--- config.mk ---
export PLATFORM = asap7
export DESIGN_NAME = iter_divider
export DESIGN_NICKNAME = d
export VERILOG_FILES = /design/src/rtl/div_pkg.sv /design/src/rtl/iter_sub_cla.sv /design/src/rtl/iter_divider.sv
export SDC_FILE = /design/constraint.sdc
export NUM_CORES = 1
export LEC_CHECK = 0
export BUFFER_PORTS_ARGS = -buffer_cell BUFx2_ASAP7_75t_R
export CAP_MARGIN = 20
export CORE_ASPECT_RATIO = 1.4
export CORE_UTILIZATION = 58
export CORNER = TC
export CTS_BUF_LIST = BUFx8_ASAP7_75t_R BUFx16f_ASAP7_75t_R
export DETAILED_ROUTE_END_ITERATION = 6
export GPL_TIMING_DRIVEN = 0
export PLACE_DENSITY = 0.93
export SKIP_LAST_GASP = 1
export SLEW_MARGIN = 20
export SYNTH_ARGS = -nofsm -noshare
export SYNTH_HDL_FRONTEND = slang
export SYNTH_HIERARCHICAL = 1
export SYNTH_MINIMUM_KEEP_SIZE = 0
export SYNTH_SLANG_ARGS = --single-unit
--- constraint.sdc ---
# times in ps, capacitances in fF
create_clock -name clk -period 700 [get_ports clk]
set_input_delay 35 -clock clk [delete_from_list [all_inputs] [get_ports clk]]
set_output_delay 35 -clock clk [all_outputs]
set_load 2 [all_outputs]
--- src/rtl/div_pkg.sv ---
// Shared constants and state type for the iterative divider (iter_divider, iter_sub_cla).
package div_pkg;

    localparam int unsigned DIV_WIDTH = 16;
    localparam int unsigned DIV_GRP_W = 4;

    function automatic int unsigned div_cnt_w(input int unsigned w);
        return $clog2(w);
    endfunction

    localparam int unsigned          DIV_CNT_W  = div_cnt_w(DIV_WIDTH);
    localparam logic [DIV_WIDTH-1:0] DIV_ZERO_Q = '1;

    typedef enum logic [1:0] {
        S_IDLE = 2'd0,
        S_RUN  = 2'd1,
        S_DONE = 2'd2
    } div_state_e;

endpackage

--- src/rtl/iter_sub_cla.sv ---
// W-bit subtractor a_i - b_i from 4-bit lookahead groups and a second-level group carry.
module iter_sub_cla
    import div_pkg::*;
#(
    parameter int unsigned W = DIV_WIDTH + 1
) (
    input  logic [W-1:0] a_i,
    input  logic [W-1:0] b_i,
    output logic [W-1:0] diff_o,
    output logic         borrow_o
);

    localparam int unsigned NG = (W + DIV_GRP_W - 1) / DIV_GRP_W;
    localparam int unsigned PW = NG * DIV_GRP_W;

    logic [PW-1:0] a_ext, bn_ext, p, g, sum_w;
    logic [NG-1:0] gg, gp;
    logic [NG:0]   gc;
    logic          unused_sum_pad;

    // Zero-extended operands: carry-out of the padded adder still means a >= b.
    assign a_ext  = PW'(a_i);
    assign bn_ext = ~PW'(b_i);
    assign p      = a_ext ^ bn_ext;
    assign g      = a_ext & bn_ext;

    always_comb begin : grp_pg
        gg = '0;
        gp = '1;
        for (int unsigned gi = 0; gi < NG; gi++) begin
            for (int unsigned j = 0; j < DIV_GRP_W; j++) begin
                gg[gi] = g[gi*DIV_GRP_W + j] | (p[gi*DIV_GRP_W + j] & gg[gi]);
                gp[gi] = gp[gi] & p[gi*DIV_GRP_W + j];
            end
        end
    end

    always_comb begin : grp_carry
        logic t;
        t  = 1'b0;
        gc = '0;
        gc[0] = 1'b1;
        for (int unsigned gi = 1; gi <= NG; gi++) begin
            t = 1'b1;
            for (int unsigned k = 0; k < gi; k++) begin
                t = t & gp[k];
            end
            gc[gi] = t;
            for (int unsigned k = 0; k < gi; k++) begin
                t = gg[k];
                for (int unsigned m = k + 1; m < gi; m++) begin
                    t = t & gp[m];
                end
                gc[gi] = gc[gi] | t;
            end
        end
    end

    always_comb begin : bit_sum
        logic c;
        c     = 1'b0;
        sum_w = '0;
        for (int unsigned gi = 0; gi < NG; gi++) begin
            c = gc[gi];
            for (int unsigned j = 0; j < DIV_GRP_W; j++) begin
                sum_w[gi*DIV_GRP_W + j] = p[gi*DIV_GRP_W + j] ^ c;
                c = g[gi*DIV_GRP_W + j] | (p[gi*DIV_GRP_W + j] & c);
            end
        end
    end

    assign diff_o         = sum_w[W-1:0];
    assign borrow_o       = ~gc[NG];
    assign unused_sum_pad = ^sum_w;

endmodule

--- src/rtl/iter_divider.sv ---
// Restoring shift-subtract divider, one quotient bit per cycle.
// Optional signed mode under `define DIV_SIGNED_EN.
module iter_divider
    import div_pkg::*;
#(
    parameter int unsigned WIDTH = DIV_WIDTH
) (
    input  logic             clk,
    input  logic             rst_n,
    input  logic             req_valid,
    output logic             req_ready,
    input  logic [WIDTH-1:0] dividend,
    input  logic [WIDTH-1:0] divisor,
    input  logic             op_signed,
    output logic             resp_valid,
    input  logic             resp_ready,
    output logic [WIDTH-1:0] quotient,
    output logic [WIDTH-1:0] remainder,
    output logic             div_zero
);

    localparam int unsigned CNT_W = div_cnt_w(WIDTH);

    div_state_e       state_q, state_d;
    logic [CNT_W-1:0] cnt_q, cnt_d;
    logic [WIDTH-1:0] n_q, n_d, d_q, d_d, q_q, q_d, r_q, r_d;
    logic             dz_q, dz_d;

    logic [WIDTH:0]   r_shift, t_diff;
    logic             t_borrow;
    logic [WIDTH-1:0] q_iter, r_iter, q_fix, r_fix, dvd_mag, dsr_mag;
    logic             accept;
    logic             unused_t_msb;

    assign accept  = (state_q == S_IDLE) && req_valid;
    // One extra bit on top keeps the shifted remainder exact for divisors >= 2^(WIDTH-1).
    assign r_shift = {r_q, n_q[WIDTH-1]};

    iter_sub_cla #(.W(WIDTH + 1)) u_sub (
        .a_i      (r_shift),
        .b_i      ({1'b0, d_q}),
        .diff_o   (t_diff),
        .borrow_o (t_borrow)
    );

    assign q_iter       = {q_q[WIDTH-2:0], ~t_borrow};
    assign r_iter       = t_borrow ? r_shift[WIDTH-1:0] : t_diff[WIDTH-1:0];
    assign unused_t_msb = t_diff[WIDTH];

`ifdef DIV_SIGNED_EN
    logic neg_q_q, neg_q_d, neg_r_q, neg_r_d;

    assign dvd_mag = (op_signed && dividend[WIDTH-1]) ? -dividend : dividend;
    assign dsr_mag = (op_signed && divisor[WIDTH-1])  ? -divisor  : divisor;
    assign neg_q_d = accept ? (op_signed && (dividend[WIDTH-1] ^ divisor[WIDTH-1])) : neg_q_q;
    assign neg_r_d = accept ? (op_signed && dividend[WIDTH-1]) : neg_r_q;
    assign q_fix   = neg_q_q ? -q_iter : q_iter;
    assign r_fix   = neg_r_q ? -r_iter : r_iter;

    always_ff @(posedge clk or negedge rst_n) begin
        if (!rst_n) begin
            neg_q_q <= 1'b0;
            neg_r_q <= 1'b0;
        end else begin
            neg_q_q <= neg_q_d;
            neg_r_q <= neg_r_d;
        end
    end
`else
    logic unused_op_signed;

    assign unused_op_signed = op_signed;
    assign dvd_mag          = dividend;
    assign dsr_mag          = divisor;
    assign q_fix            = q_iter;
    assign r_fix            = r_iter;
`endif

    always_comb begin
        state_d = state_q;
        cnt_d   = cnt_q;
        n_d     = n_q;
        d_d     = d_q;
        q_d     = q_q;
        r_d     = r_q;
        dz_d    = dz_q;
        case (state_q)
            S_IDLE: begin
                if (accept) begin
                    if (divisor == '0) begin
                        state_d = S_DONE;
                        q_d     = '1;
                        r_d     = dividend;
                        dz_d    = 1'b1;
                    end else begin
                        state_d = S_RUN;
                        cnt_d   = CNT_W'(WIDTH - 1);
                        n_d     = dvd_mag;
                        d_d     = dsr_mag;
                        q_d     = '0;
                        r_d     = '0;
                    end
                end
            end
            S_RUN: begin
                n_d = {n_q[WIDTH-2:0], 1'b0};
                // Final step folds the sign fix-up in so latency matches the unsigned path.
                if (cnt_q == '0) begin
                    state_d = S_DONE;
                    q_d     = q_fix;
                    r_d     = r_fix;
                end else begin
                    q_d   = q_iter;
                    r_d   = r_iter;
                    cnt_d = cnt_q - CNT_W'(1);
                end
            end
            S_DONE: begin
                if (resp_ready) begin
                    state_d = S_IDLE;
                    dz_d    = 1'b0;
                end
            end
            default: state_d = S_IDLE;
        endcase
    end

    always_ff @(posedge clk or negedge rst_n) begin
        if (!rst_n) begin
            state_q <= S_IDLE;
            cnt_q   <= '0;
            n_q     <= '0;
            d_q     <= '0;
            q_q     <= '0;
            r_q     <= '0;
            dz_q    <= 1'b0;
        end else begin
            state_q <= state_d;
            cnt_q   <= cnt_d;
            n_q     <= n_d;
            d_q     <= d_d;
            q_q     <= q_d;
            r_q     <= r_d;
            dz_q    <= dz_d;
        end
    end

    assign req_ready  = (state_q == S_IDLE);
    assign resp_valid = (state_q == S_DONE);
    assign quotient   = q_q;
    assign remainder  = r_q;
    assign div_zero   = dz_q;

endmodule

## After elaboration in Yosys (flattened, before gate mapping)

Index checks and enable logic that the tools add are counted.
W data, S select, Z words.

| storage, ports and cells | value |
|---|---|
| word-level logic and storage cells | 164 |
| output and inout bits | 35 |
| bits in registers | 71 |

| cells by class | value |
|---|---|
| reductions and logical operators | 12 |
| equal/unequal tests | 8 |
| add/subtract/negate cells | 1 |
| multiplexer cells | 23 |
| bitwise gates (word level) | 113 |

Operators with widths:

| operator | number |
|---|---|
| $mux W16 | 7 |
| $pmux W16 S2 | 3 |
| $and A1 B1 Y1 | 55 |
| $or A1 B1 Y1 | 38 |
| $and A17 B20 Y20 | 1 |
| $not A16 Y20 | 1 |
| $xor A17 B20 Y20 | 1 |
| $logic_not A16 Y1 | 1 |
| $xor A1 B1 Y1 | 15 |
| $mux W4 | 3 |
| $reduce_and A3 Y1 | 3 |
| $mux W2 | 4 |
| $pmux W4 S2 | 1 |
| $reduce_and A4 Y1 | 2 |
| $ne A2 B1 Y1 const B | 3 |
| $ne A2 B2 Y1 const B | 3 |
| $pmux W2 S3 | 1 |
| $logic_not A4 Y1 | 1 |
| $reduce_bool A2 Y1 | 2 |
| $sub A4 B1 Y4 const B | 1 |
| $mux W1 | 3 |
| $eq A2 B1 Y1 const B | 1 |
| $eq A2 B2 Y1 const B | 1 |
| $logic_not A2 Y1 | 1 |
| 4 further kinds | 5 |

## Logic depth before layout (Yosys ltp)

Gate-level depths: netlist (run 1).

| logic depth | value |
|---|---|
| word-level depth | 22 |
| mapped depth | 18 |
| depth with buffers taken out | 17 |

## By module

The synthesis (run 1) kept the hierarchy.

Modules (own cells, without submodules):

| module | area an instance (sq um) | sequential area each (sq um) | times used | cells an instance |
|---|---|---|---|---|
| iter_divider | 54.690 | 26.915 | 1 | 383 |
| iter_sub_cla | 10.381 | 0.000 | 1 | 93 |

## Worst setup path after synthesis (run 1)

OpenSTA, ideal clock, no wires.

| path | value |
|---|---|
| kind | reg-to-reg |
| start point | register r_q[1] (netlist: remainder[1]) |
| end point | register r_q[15] (netlist: remainder[15]) |
| stages on the path, launching flop included | 19 |
| setup slack | 139.2 ps |
| arrival | 536.8 ps |
| setup time | 24.0 ps |
| period minus slack after synthesis | 560.8 ps |
| cell sequence | DFFASRHQNx1 INVx1 XOR2x2 OR4x1 OA211x2 OA21x2 AO221x1 BUFx6f OA211x2 FAx1 INVx1 FAx1 FAx1 XNOR2x2 XNOR2x2 NAND2x1 AO21x1 OA211x2 AOI21x1 |

| between the ends | value |
|---|---|
| word-level cells in the longest chain between the ends | 19 |
| elaborated cells between the ends (all ways) | 33 |
| classes of those cells | 2 x mux; 31 x bitwise |

Ends and longest elaborated chain:

| what | RTL line | source |
|---|---|---|
| from (decl) | iter_divider.sv:26 | `logic [WIDTH-1:0] n_q, n_d, d_q, d_d, q_q, q_d, r_q, r_d;` |
| from (signal assigned) | iter_divider.sv:143 | `r_q <= r_d;` |
| $xor A17 B20 Y20 | iter_sub_cla.sv:24 | `assign p = a_ext ^ bn_ext;` |
| $and A1 B1 Y1 | iter_sub_cla.sv:32 | `gg[gi] = g[gi*DIV_GRP_W + j] \| (p[gi*DIV_GRP_W + j] & gg[gi]);` |
| $or A1 B1 Y1 | iter_sub_cla.sv:32 |  |
| $and A1 B1 Y1 | iter_sub_cla.sv:32 |  |
| $or A1 B1 Y1 | iter_sub_cla.sv:32 |  |
| $and A1 B1 Y1 (2 in series) | iter_sub_cla.sv:52 | `t = t & gp[m];` |
| $or A1 B1 Y1 * (3 in series) | iter_sub_cla.sv:54 | `gc[gi] = gc[gi] \| t;` |
| $and A1 B1 Y1 * | iter_sub_cla.sv:67 | `c = g[gi*DIV_GRP_W + j] \| (p[gi*DIV_GRP_W + j] & c);` |
| $or A1 B1 Y1 * | iter_sub_cla.sv:67 |  |
| $and A1 B1 Y1 * | iter_sub_cla.sv:67 |  |
| $or A1 B1 Y1 * | iter_sub_cla.sv:67 |  |
| $and A1 B1 Y1 * | iter_sub_cla.sv:67 |  |
| $or A1 B1 Y1 * | iter_sub_cla.sv:67 |  |
| $xor A1 B1 Y1 * | iter_sub_cla.sv:66 | `sum_w[gi*DIV_GRP_W + j] = p[gi*DIV_GRP_W + j] ^ c;` |
| via t_diff[15] | iter_divider.sv:29 | `logic [WIDTH:0] r_shift, t_diff;` |
| $mux W16 * | iter_divider.sv:47 | `assign r_iter = t_borrow ? r_shift[WIDTH-1:0] : t_diff[WIDTH-1:0];` |
| $pmux W16 S2 * | iter_divider.sv:87 | `case (state_q)` |

The timed path passes the listed nets; every way through them passes the cells marked *.
A chain may end at the register's enable or synchronous reset.

## Worst setup path after layout (run 1)

Same ends and word-level chain as after synthesis.

==> run_results.csv, run 1 <==
group,metric,value,unit
cts,hold_buffers,0,
setup_path,arrival,618,ps
sta,period_share,0.834,
logic_synthesis,yosys_warnings,33,
floorplan,core-area,111,um^2
logic_synthesis,synth_area_per_cell,0.137,um^2
place,io_buffers,70,
grt,grt_pass1_wl,2160,um
setup_path,worst_setup_path_end_kind,"flop",
hold_path,hp-class,"in -> async",
drt,wl_per_cell,1.83,um
cts,cts.clk_slew.worst_paths,17,ps
cts,cts_resized,0,
cts,htree_levels,3,
run,maxCapViolCount,0,
setup_path,required,735,ps
drt,drt-total-wl,1330,um
place,post-place-cells,707,
power,power_frac_seq,0.274,
setup_path,path_max_fanout,5,
drt,viasPerCell,6.64,
power,p_sw_frac,0.421,
grt,grt_max_degree,72,
cts,cts-buffers-inserted,9,
floorplan,num_rows,46,
sta,setup_viol,0,
grt,grt.total_usage,0.105,
final_layout,syn2layout_area_growth,21.7,%
drt,vias,4825,
place,globalplace.congestion,0.552,
floorplan,die_y,14.5,um
sta,hold_violations,0,
sta,min_period,583,ps
floorplan,die_w,10.9,um
grt,grt_pass1_vias,4681,
place,dp_hpwl,1060,um
sta,hold-worst-slack,3.77,ps
final_layout,fillers,518,
final_layout,fin_cells,727,
final_layout,antenna_cells,0,
cts,cts_tree,"done",
final_layout,drive_gt1_frac,0.350,
sta,finalMaxSlewViolations,0,
power,p_leak,0.0520,uW
floorplan,initial_utilization,0.588,
setup_path,reg2reg_from,"remainder[1]",
sta,slew_headroom,0.756,
floorplan,io_pins,72,
power,power.internal,525,uW
drt,drt_iter0_drc,105,
cts,cts-root-buf,"BUFx8",
setup_path,worst-setup-path-type,"reg -> reg",
cts,clock_sinks,71,
logic_synthesis,syn-cell-area,65.0,um^2
cts,clock_path_buffers,2,
power,pwr-share-comb,0.615,
sta,max_freq,1.71,GHz
final_layout,fin_util,0.715,
floorplan,dieArea,159,um^2
setup_path,setup.worst_path.start,"remainder[1]",
power,switchingPower,382,uW
cts,clkLatencyLatePin,54,ps
sta,skew,3.41,ps
logic_synthesis,syn_inst,475,
cts,cts_setup_buffers,0,
sta,tightest_slew,78.0,ps
drt,drtPass1Iterations,4,
drt,drtAntennaViolNets,0,
sta,finalSetupTns,0,ps
drt,drc,0,
power,power_density,11500,mW/mm^2
final_layout,final_nets,679,
setup_path,crit_path_start_kind,"flop",
power,clockPowerShare,0.111,
power,max-vdd-ir-drop,3240,uV
grt,grt-ovfl-total,0,
sta,rsz0062_at_grt,"no",
run_status,outcome,"completed",
## placed cells by master, fill, tap and decap left out, types with 6 or more instances in the layout
cell type     n
BUFx2        92
XOR2x2        8
INVx1        87
NAND2x1      67
AO21x1       24
OA211x2      36
BUFx8        10
DFFASRHQNx1  71
FAx1         12
AOI21x1      33
OA21x2       38
TIEHIx1      71
OAI21x1      21
AND2x2        7
XNOR2x2       6
## worst paths after layout
path / endpoint / slack (ps) / depth (start not counted)
min in group clk: d_q[4] / 4 / 2
worst max register to register: remainder[15] / 117 / 18
worst min-delay path: d_q[11] / 4 / 3
max in group asynchronous: remainder[15] / 621 / 4
worst max-delay path: remainder[15] / 117 / 18
worst min register to register: n_q[6] / 57 / 1
## state kept, by name (all words and copies together), names as in the netlist
register and flops:
cnt_q 4, d_q 16, div_zero 1, n_q 16, quotient 16, remainder 16, state_q 2
## power by group through the flow
stage	Sequential (uW)	Combinational, uW	Clock, uW
after floorplan	245	474	0
after global placement	250	541	0
after detailed placement	251	553	0
after CTS	249	555	101
after global routing	252	581	105
final	248	558	101
## worst max-delay path: stages, from the launching register on
cell,delay [ps]
DFFASRHQNx1,66
INVx1,40
XOR2x2,36
OR4x1,36
OA211x2,37
OA21x2,18
AO221x1,33
BUFx6f,20
OA211x2,33
FAx1,22
INVx1,18
FAx1,30
FAx1,29
XNOR2x2,32
XNOR2x2,30
NAND2x1,9
AO21x1,21
OA211x2,36
AOI21x1,13
## final cells by class
class	instances	area, um^2	share of cell area
Buffer	26	2.14	0.0271
Clock buffer	10	1.75	0.0221
Clock inverter	6	0.729	0.00921
Inverter	87	3.81	0.0481
Multi-Input combinational cell	289	32.1	0.405
Sequential cell	71	26.9	0.340
Tap cell	92	2.68	0.0339
Tie cell	72	3.15	0.0398
Timing Repair Buffer	74	5.90	0.0746
## metal layers
| metal | up-vias | GRT usage | wire length (um) |
|---|---|---|---|
| M7 | - | 0 | 0 |
| M3 | 342 | 0.238 | 745 |
| M6 | 0 | 0 | 0 |
| M5 | 0 | 0.0317 | 48 |
| M2 | 2661 | 0.204 | 407 |
| M4 | 48 | 0.0355 | 131 |
| M1 | 1774 | - | - |
## per-stage QoR
step                total power, uW  setup WS, ps  instance area (um^2)
floorplan                       719           139                  68.1
CTS                             905           121                  78.4
global route                    938           107                  79.2
finish                          907           117                  79.2
global placement                791           131                  75.9
detailed placement              804           121                  75.9
Note: power is estimated with default switching activity, not from simulation.
==> run 2: changes to the inputs <==
CORE_UTILIZATION = 53   (was 58)
PLACE_DENSITY = 0.9   (was 0.93)
clock period = 500 ps   (was 700 ps; I/O delays follow)
==> run 2 against run 1 <==
The run now ends with negative hold slack, negative setup slack unresolved; sequential share of layout area fell by 1.2 points; setup slack got worse by 160 ps; via count rose by 2.6%; non-clock buffer count rose by 36; combinational power rose by 50%; hold slack got worse by 5.2 ps.
==> run_results.csv, run 2 (synthesis gave the netlist of run 1 again) <==
group,metric,value,unit
cts,htree_levels,3,
floorplan,io_pins,72,
cts,cts_tree,"done",
sta,finalSetupTns,-97.7,ps
power,pwr-share-comb,0.630,
setup_path,worst_setup_path_end_kind,"flop",
cts,cts-buffers-inserted,9,
floorplan,dieArea,172,um^2
setup_path,crit_buf_inv,2,
drt,drt-total-wl,1420,um
place,globalplace.congestion,0.570,
power,power,1330,uW
run,maxCapViolCount,0,
power,max-vdd-ir-drop,5430,uV
place,io_buffers,70,
final_layout,syn2layout_area_growth,26.3,%
power,clockPowerShare,0.107,
hold_path,hp-class,"in -> async",
final_layout,most-common-layout-cells,"105 x BUFx2, 79 x INVx1, 71 x DFFASRHQNx1, 71 x TIEHIx1, 67 x NAND2x1",
place,dp_hpwl,1040,um
power,power_density,16200,mW/mm^2
setup_path,crit_path_start_kind,"flop",
drt,route.m3.wl,784,um
sta,period_share,1.09,
grt,grt.total_usage,0.103,
final_layout,drive_gt1_frac,0.396,
setup_path,worst-setup-path-type,"reg -> reg",
place,place_area,76.1,um^2
grt,grt_pass1_vias,4877,
final_layout,fin_cells,767,
final_layout,final_nets,715,
sta,setup_ws,-44.7,ps
drt,drtAntennaViolNets,0,
sta,skew,3.52,ps
final_layout,final_common_cell,"BUFx2",
grt,grt_pass1_wl,2270,um
power,p_leak,0.0554,uW
power,power_frac_seq,0.263,
power,switchingPower,558,uW
setup_path,path_max_fanout,3,
final_layout,stdcell_area,82.1,um^2
setup_path,reg2reg_from,"n_q[15]",
drt,routedLengthm2,437,um
drt,drc,0,
final_layout,antenna_cells,0,
floorplan,num_rows,48,
drt,wl_per_cell,1.86,um
sta,min_period,545,ps
sta,slew_headroom,0.230,
sta,rsz0062_at_grt,"yes",
drt,wl_m4,140,um
setup_path,cpPeakStageDelay,67,ps
sta,max_freq,1.84,GHz
sta,hold-worst-slack,-1.43,ps
drt,drtPass1Iterations,4,
sta,finalMaxSlewViolations,0,
floorplan,die_y,15.1,um
setup_path,critical-path-top-delay-family,"compound AO/OA/AOI/OAI gates",
setup_path,required,536,ps
run_status,outcome,"finished with violations",
grt,grt-ovfl-total,0,
cts,clock_sinks,71,
cts,cts-root-buf,"BUFx8",
floorplan,initial_utilization,0.540,
place,post-place-cells,711,
power,p_sw_frac,0.420,
floorplan,die_w,11.4,um
run_status,violations,"negative hold slack, negative setup slack",
grt,grt_max_degree,72,
drt,vias,4949,
setup_path,crit_chain,"INVx2, XOR2x2, OR4x1, OA211x2, OA21x2, AO221x1, OA211x2, FAx1, INVx1, FAx1, FAx1, XNOR2x2, XNOR2x2, NAND2x1, AO21x1, OA211x2, AOI21x1",
cts,clock_path_buffers,2,
drt,drt_iter0_drc,146,
cts,cts.clk_slew.worst_paths,18,ps
cts,clkLatencyLatePin,54,ps
power,power.internal,772,uW
sta,hold_violations,2,
floorplan,core-area,120,um^2
setup_path,arrival,580,ps
sta,tightest_slew,247,ps
sta,setup_viol,4,
setup_path,cp_slowest_cell,"DFFASRHQNx1",
drt,viasPerCell,6.45,
setup_path,setup.worst_path.start,"n_q[15]",
[run 2: layout make-up]
cell class	count	area, um^2
buffer	25	2.20
clock buffer	9	1.57
clock inverter	7	0.904
fill	592	38.3
inverter	87	3.97
multi-input combinational	289	32.1
sequential	71	26.9
tap	96	2.80
tie	72	3.15
timing repair buffer	111	8.51
[run 2: final timing paths]
path	slack (ps)	end	cells after the start
setup / recovery	-45	remainder[15]	17
hold / removal	-1	d_q[3]	1
setup reg to reg	-45	remainder[15]	17
hold reg to reg	57	n_q[0]	1
max in group asynchronous	435	n_q[10]	1
min in group clk	12	d_q[2]	3
[run 2: power by group through the flow]
stage | clock, uW | sequential (uW) | combinational [uW]
after CTS | 143 | 348 | 807
after floorplan | 0 | 344 | 666
after global routing | 149 | 354 | 870
after global placement | 0 | 350 | 759
after detailed placement | 0 | 353 | 772
final | 143 | 349 | 838
[run 2: metrics by stage]
| step | utilization | setup slack [ps] | hold WS, ps |
|---|---|---|---|
| 5_1_grt | 0.682 | -57.3 | 5.41 |
| 2_1_floorplan | - | -49.3 | 3.84 |
| 3_3_place_gp | 0.632 | -62.0 | 53.2 |
| 4_1_cts | 0.674 | -51.8 | 10.5 |
| 3_5_place_dp | 0.632 | -69.1 | 53.4 |
| 6_report | 0.682 | -44.7 | -1.43 |
[run 2: timing repair]
| action | in CTS | in global routing |
|---|---|---|
| pin swaps | 8 | 9 |
| endpoints found under the hold margin | 17 | 0 |
| setup buffers | 16 | 9 |
| resized for setup | 5 | 4 |
| hold buffers | 17 | 0 |
| setup endpoints to repair | 11 | 11 |
[run 2: layer usage]
layer  track usage  vias up  share of wire
M3           0.225      357           0.55
M5          0.0372        0          0.042
M7               0        -              0
M6               0        0              0
M2           0.207     2689           0.31
M4          0.0301       56          0.098
M1               -     1847              -
==> run 3: changes to the inputs <==
PLACE_DENSITY = 0.79   (was 0.9)
SYNTH_HIERARCHICAL = not set   (was 1)
SYNTH_MINIMUM_KEEP_SIZE = not set   (was 0)
==> run 3 against run 2 <==
The run ends with negative setup slack unresolved; largest power group unchanged; critical path type unchanged; first-iteration DRC count shrank 16%; fmax is 1.4% lower; combinational power grew 6.9%; critical path depth increased by 3; largest cell class unchanged.
==> run_results.csv, run 3 <==
group,metric,value,unit
run_status,outcome,"finished with violations",
run_status,violations,"negative setup slack",
logic_synthesis,yosysTopAreaCell,"DFFASRHQNx1",
floorplan,core-area,122,um^2
cts,cts-buffers-inserted,9,
drt,drt_iter0_drc,122,
cts,cts-root-buf,"BUFx8",
final_layout,final_nets,689,
power,pwr-share-comb,0.640,
place,io_buffers,70,
grt,grt_pass1_wl,2420,um
setup_path,path_max_fanout,2,
floorplan,initial_utilization,0.545,
place,globalplace.congestion,0.613,
logic_synthesis,syn_inst,467,
grt,grt_pass1_vias,4992,
final_layout,antenna_cells,0,
drt,drc,0,
sta,setup_viol,7,
place,place_area,77.8,um^2
drt,top_layer,"M5",
sta,max_freq,1.81,GHz
sta,hold_violations,0,
setup_path,worst_setup_path_end_kind,"flop",
setup_path,crit_chain,"INVx2, NOR2x2, FAx1, INVx1, FAx1, INVx1, FAx1, INVx1, AO21x1, AND3x2, OR2x2, OA21x2, FAx1, INVx1, FAx1, FAx1, XOR2x2, NOR2x1, OA31x2, OR3x1",
logic_synthesis,syn-cell-area,66.8,um^2
final_layout,drive_gt1_frac,0.386,
place,dp_hpwl,1130,um
floorplan,dieArea,176,um^2
cts,cts_tree,"done",
hold_path,hp-class,"in -> async",
place,pre_cts_ws,-68.1,ps
sta,finalMaxSlewViolations,0,
power,p_sw_frac,0.401,
logic_synthesis,synth_area_per_cell,0.143,um^2
power,p_leak,0.0551,uW
drt,routedLengthm2,474,um
drt,wl_m4,150,um
sta,rsz0062_at_grt,"yes",
logic_synthesis,synth_comb_area_leader,"compound AO/OA/AOI/OAI gates",
logic_synthesis,synthArstFlopShare,1.00,
final_layout,final_common_cell,"BUFx2",
logic_synthesis,yosys_warnings,1,
logic_synthesis,synth_xor_area_frac,0.0290,
sta,setup_ws,-52.2,ps
drt,route.m3.wl,827,um
final_layout,fin_util,0.667,
drt,wl_per_cell,2.04,um
setup_path,required,550,ps
drt,drtAntennaViolNets,0,
sta,slew_headroom,0.277,
drt,drt-total-wl,1510,um
logic_synthesis,synth-seq-cells,71,
logic_synthesis,synthFlopType,"DFFASRHQNx1",
floorplan,die_w,11.5,um
final_layout,stdcell_area,81.7,um^2
grt,grt.total_usage,0.107,
power,clockPowerShare,0.098,
power,power_density,17100,mW/mm^2
final_layout,most-common-layout-cells,"106 x BUFx2, 71 x DFFASRHQNx1, 71 x TIEHIx1",
logic_synthesis,seq_area_frac_synth,0.403,
logic_synthesis,synth_compound_area_frac,0.244,
floorplan,die_y,15.3,um
setup_path,cp_slowest_cell,"DFFASRHQNx1",
cts,cts.clk_slew.worst_paths,17,ps
setup_path,cpPeakStageDelay,68,ps
power,power.internal,837,uW
cts,htree_levels,3,
floorplan,num_rows,48,
final_layout,fillers,657,
sta,tightest_slew,231,ps
final_layout,syn2layout_area_growth,22.3,%
logic_synthesis,yosys.area.top_type_share,0.403,
logic_synthesis,synth-simple-area-share,0.200,
run,maxCapViolCount,0,
cts,clock_sinks,71,
grt,grt_max_degree,72,
sta,period_share,1.10,
drt,vias,5278,
logic_synthesis,synth_common_cells,"71 x DFFASRHQNx1, 55 x AO21x1, 48 x INVx1, 26 x NOR2x1, 23 x NAND2x1",
logic_synthesis,synth_area_leaders,"DFFASRHQNx1 40%, AO21x1 7.2%, OA31x2 5.6%, FAx1 3.7%, NOR2x1 3.4%",
setup_path,crit_top_cell,"FAx1",
power,max-vdd-ir-drop,4850,uV
sta,finalSetupTns,-249,ps
cts,clkLatencyLatePin,55,ps
logic_synthesis,synth.distinct_cells,40,
cts,clock_path_buffers,2,
setup_path,crit_path_start_kind,"flop",
sta,min_period,552,ps
drt,drtPass1Iterations,4,
power,power_frac_seq,0.262,
drt,viasPerCell,7.12,
setup_path,worst-setup-path-type,"reg -> reg",
logic_synthesis,yosysMostFrequentCell,"DFFASRHQNx1",
sta,skew,3.68,ps
floorplan,io_pins,72,
setup_path,arrival,602,ps
logic_synthesis,synthAdderAreaFrac,0.0386,
power,switchingPower,561,uW
grt,grt-ovfl-total,0,
-- run 3: cell count changes in the layout (fill, tap and decap cells not counted), sizes merged, moves of 17 or more --
cell | before | now
AND4 | 1 | 18
INV | 93 | 65
NAND2 | 67 | 23
OA211 | 36 | 16
OAI21 | 21 | 1
AO21 | 24 | 55
NOR2 | 1 | 27
-- run 3: layer usage --
metal,GRT usage,vias up
M4,0.0276,59
M7,0,-
M3,0.240,386
M1,-,1881
M5,0.0323,0
M6,0,0
M2,0.219,2952
-- run 3: critical path, delay by kind of cell, from the launching register on --
family / cells / cell delay (ps)
flops: 1 / 68
fa+ha+maj: 6 / 164
compound gates: 3 / 81
simple gates: 5 / 94
buf+inv: 5 / 97
xor+xnor: 1 / 42
-- run 3: per-stage QoR --
step | total power, uW | hold WS (ps) | instances
3_5_place_dp | 1240 | 51.3 | 703
4_1_cts | 1390 | 8.38 | 740
5_1_grt | 1450 | 6.32 | 741
6_report | 1400 | 1.93 | 741
2_1_floorplan | 1110 | 3.84 | 537
3_3_place_gp | 1220 | 50.8 | 703
-- run 3: final timing paths --
path	cells after the start	start	slack (ps)	endpoint
setup / recovery	20	n_q[15]	-52	remainder[15]
hold / removal	1	rst_n	2	quotient[7]
setup reg to reg	20	n_q[15]	-52	remainder[15]
hold reg to reg	1	n_q[6]	57	n_q[6]
max in group asynchronous	1	rst_n	439	d_q[5]
min in group clk	4	resp_ready	9	state_q[1]
-- run 3: layout make-up --
class | count | area, um^2 | area share
multi-input cells | 303 | 34.2 | 0.419
flip-flops and latches | 71 | 26.9 | 0.329
repair buffers | 92 | 6.81 | 0.0833
tie cells | 71 | 3.11 | 0.0380
plain buffers | 34 | 2.96 | 0.0362
well taps | 96 | 2.80 | 0.0343
inverters | 58 | 2.70 | 0.0330
clock buffers | 9 | 1.57 | 0.0193
clock inverters | 7 | 0.583 | 0.00714
-- run 3: power groups by stage --
stage / Combinational, uW / Sequential [uW] / Clock (uW)
final: 896 / 366 / 137
after global routing: 936 / 371 / 142
after CTS: 891 / 366 / 137
after detailed placement: 866 / 370 / 0
after global placement: 855 / 368 / 0
after floorplan: 750 / 358 / 0
-- run 3: kinds of logic after synthesis --
family                     count (synthesis)
AOI/OAI and AO/OA                        139
and+or+nand+nor                          139
buffers and inverters                     92
DFF                                       71
adders and majority gates                 13
xor gates and xnor gates                  12
other                                      1
-- run 3: timing repair --
item	in CTS	in global routing
endpoints found under the setup margin	7	8
gates resized for setup	2	0
setup buffers	7	2
hold buffers	16	0
pin swaps	11	12
hold endpoints to repair	16	0
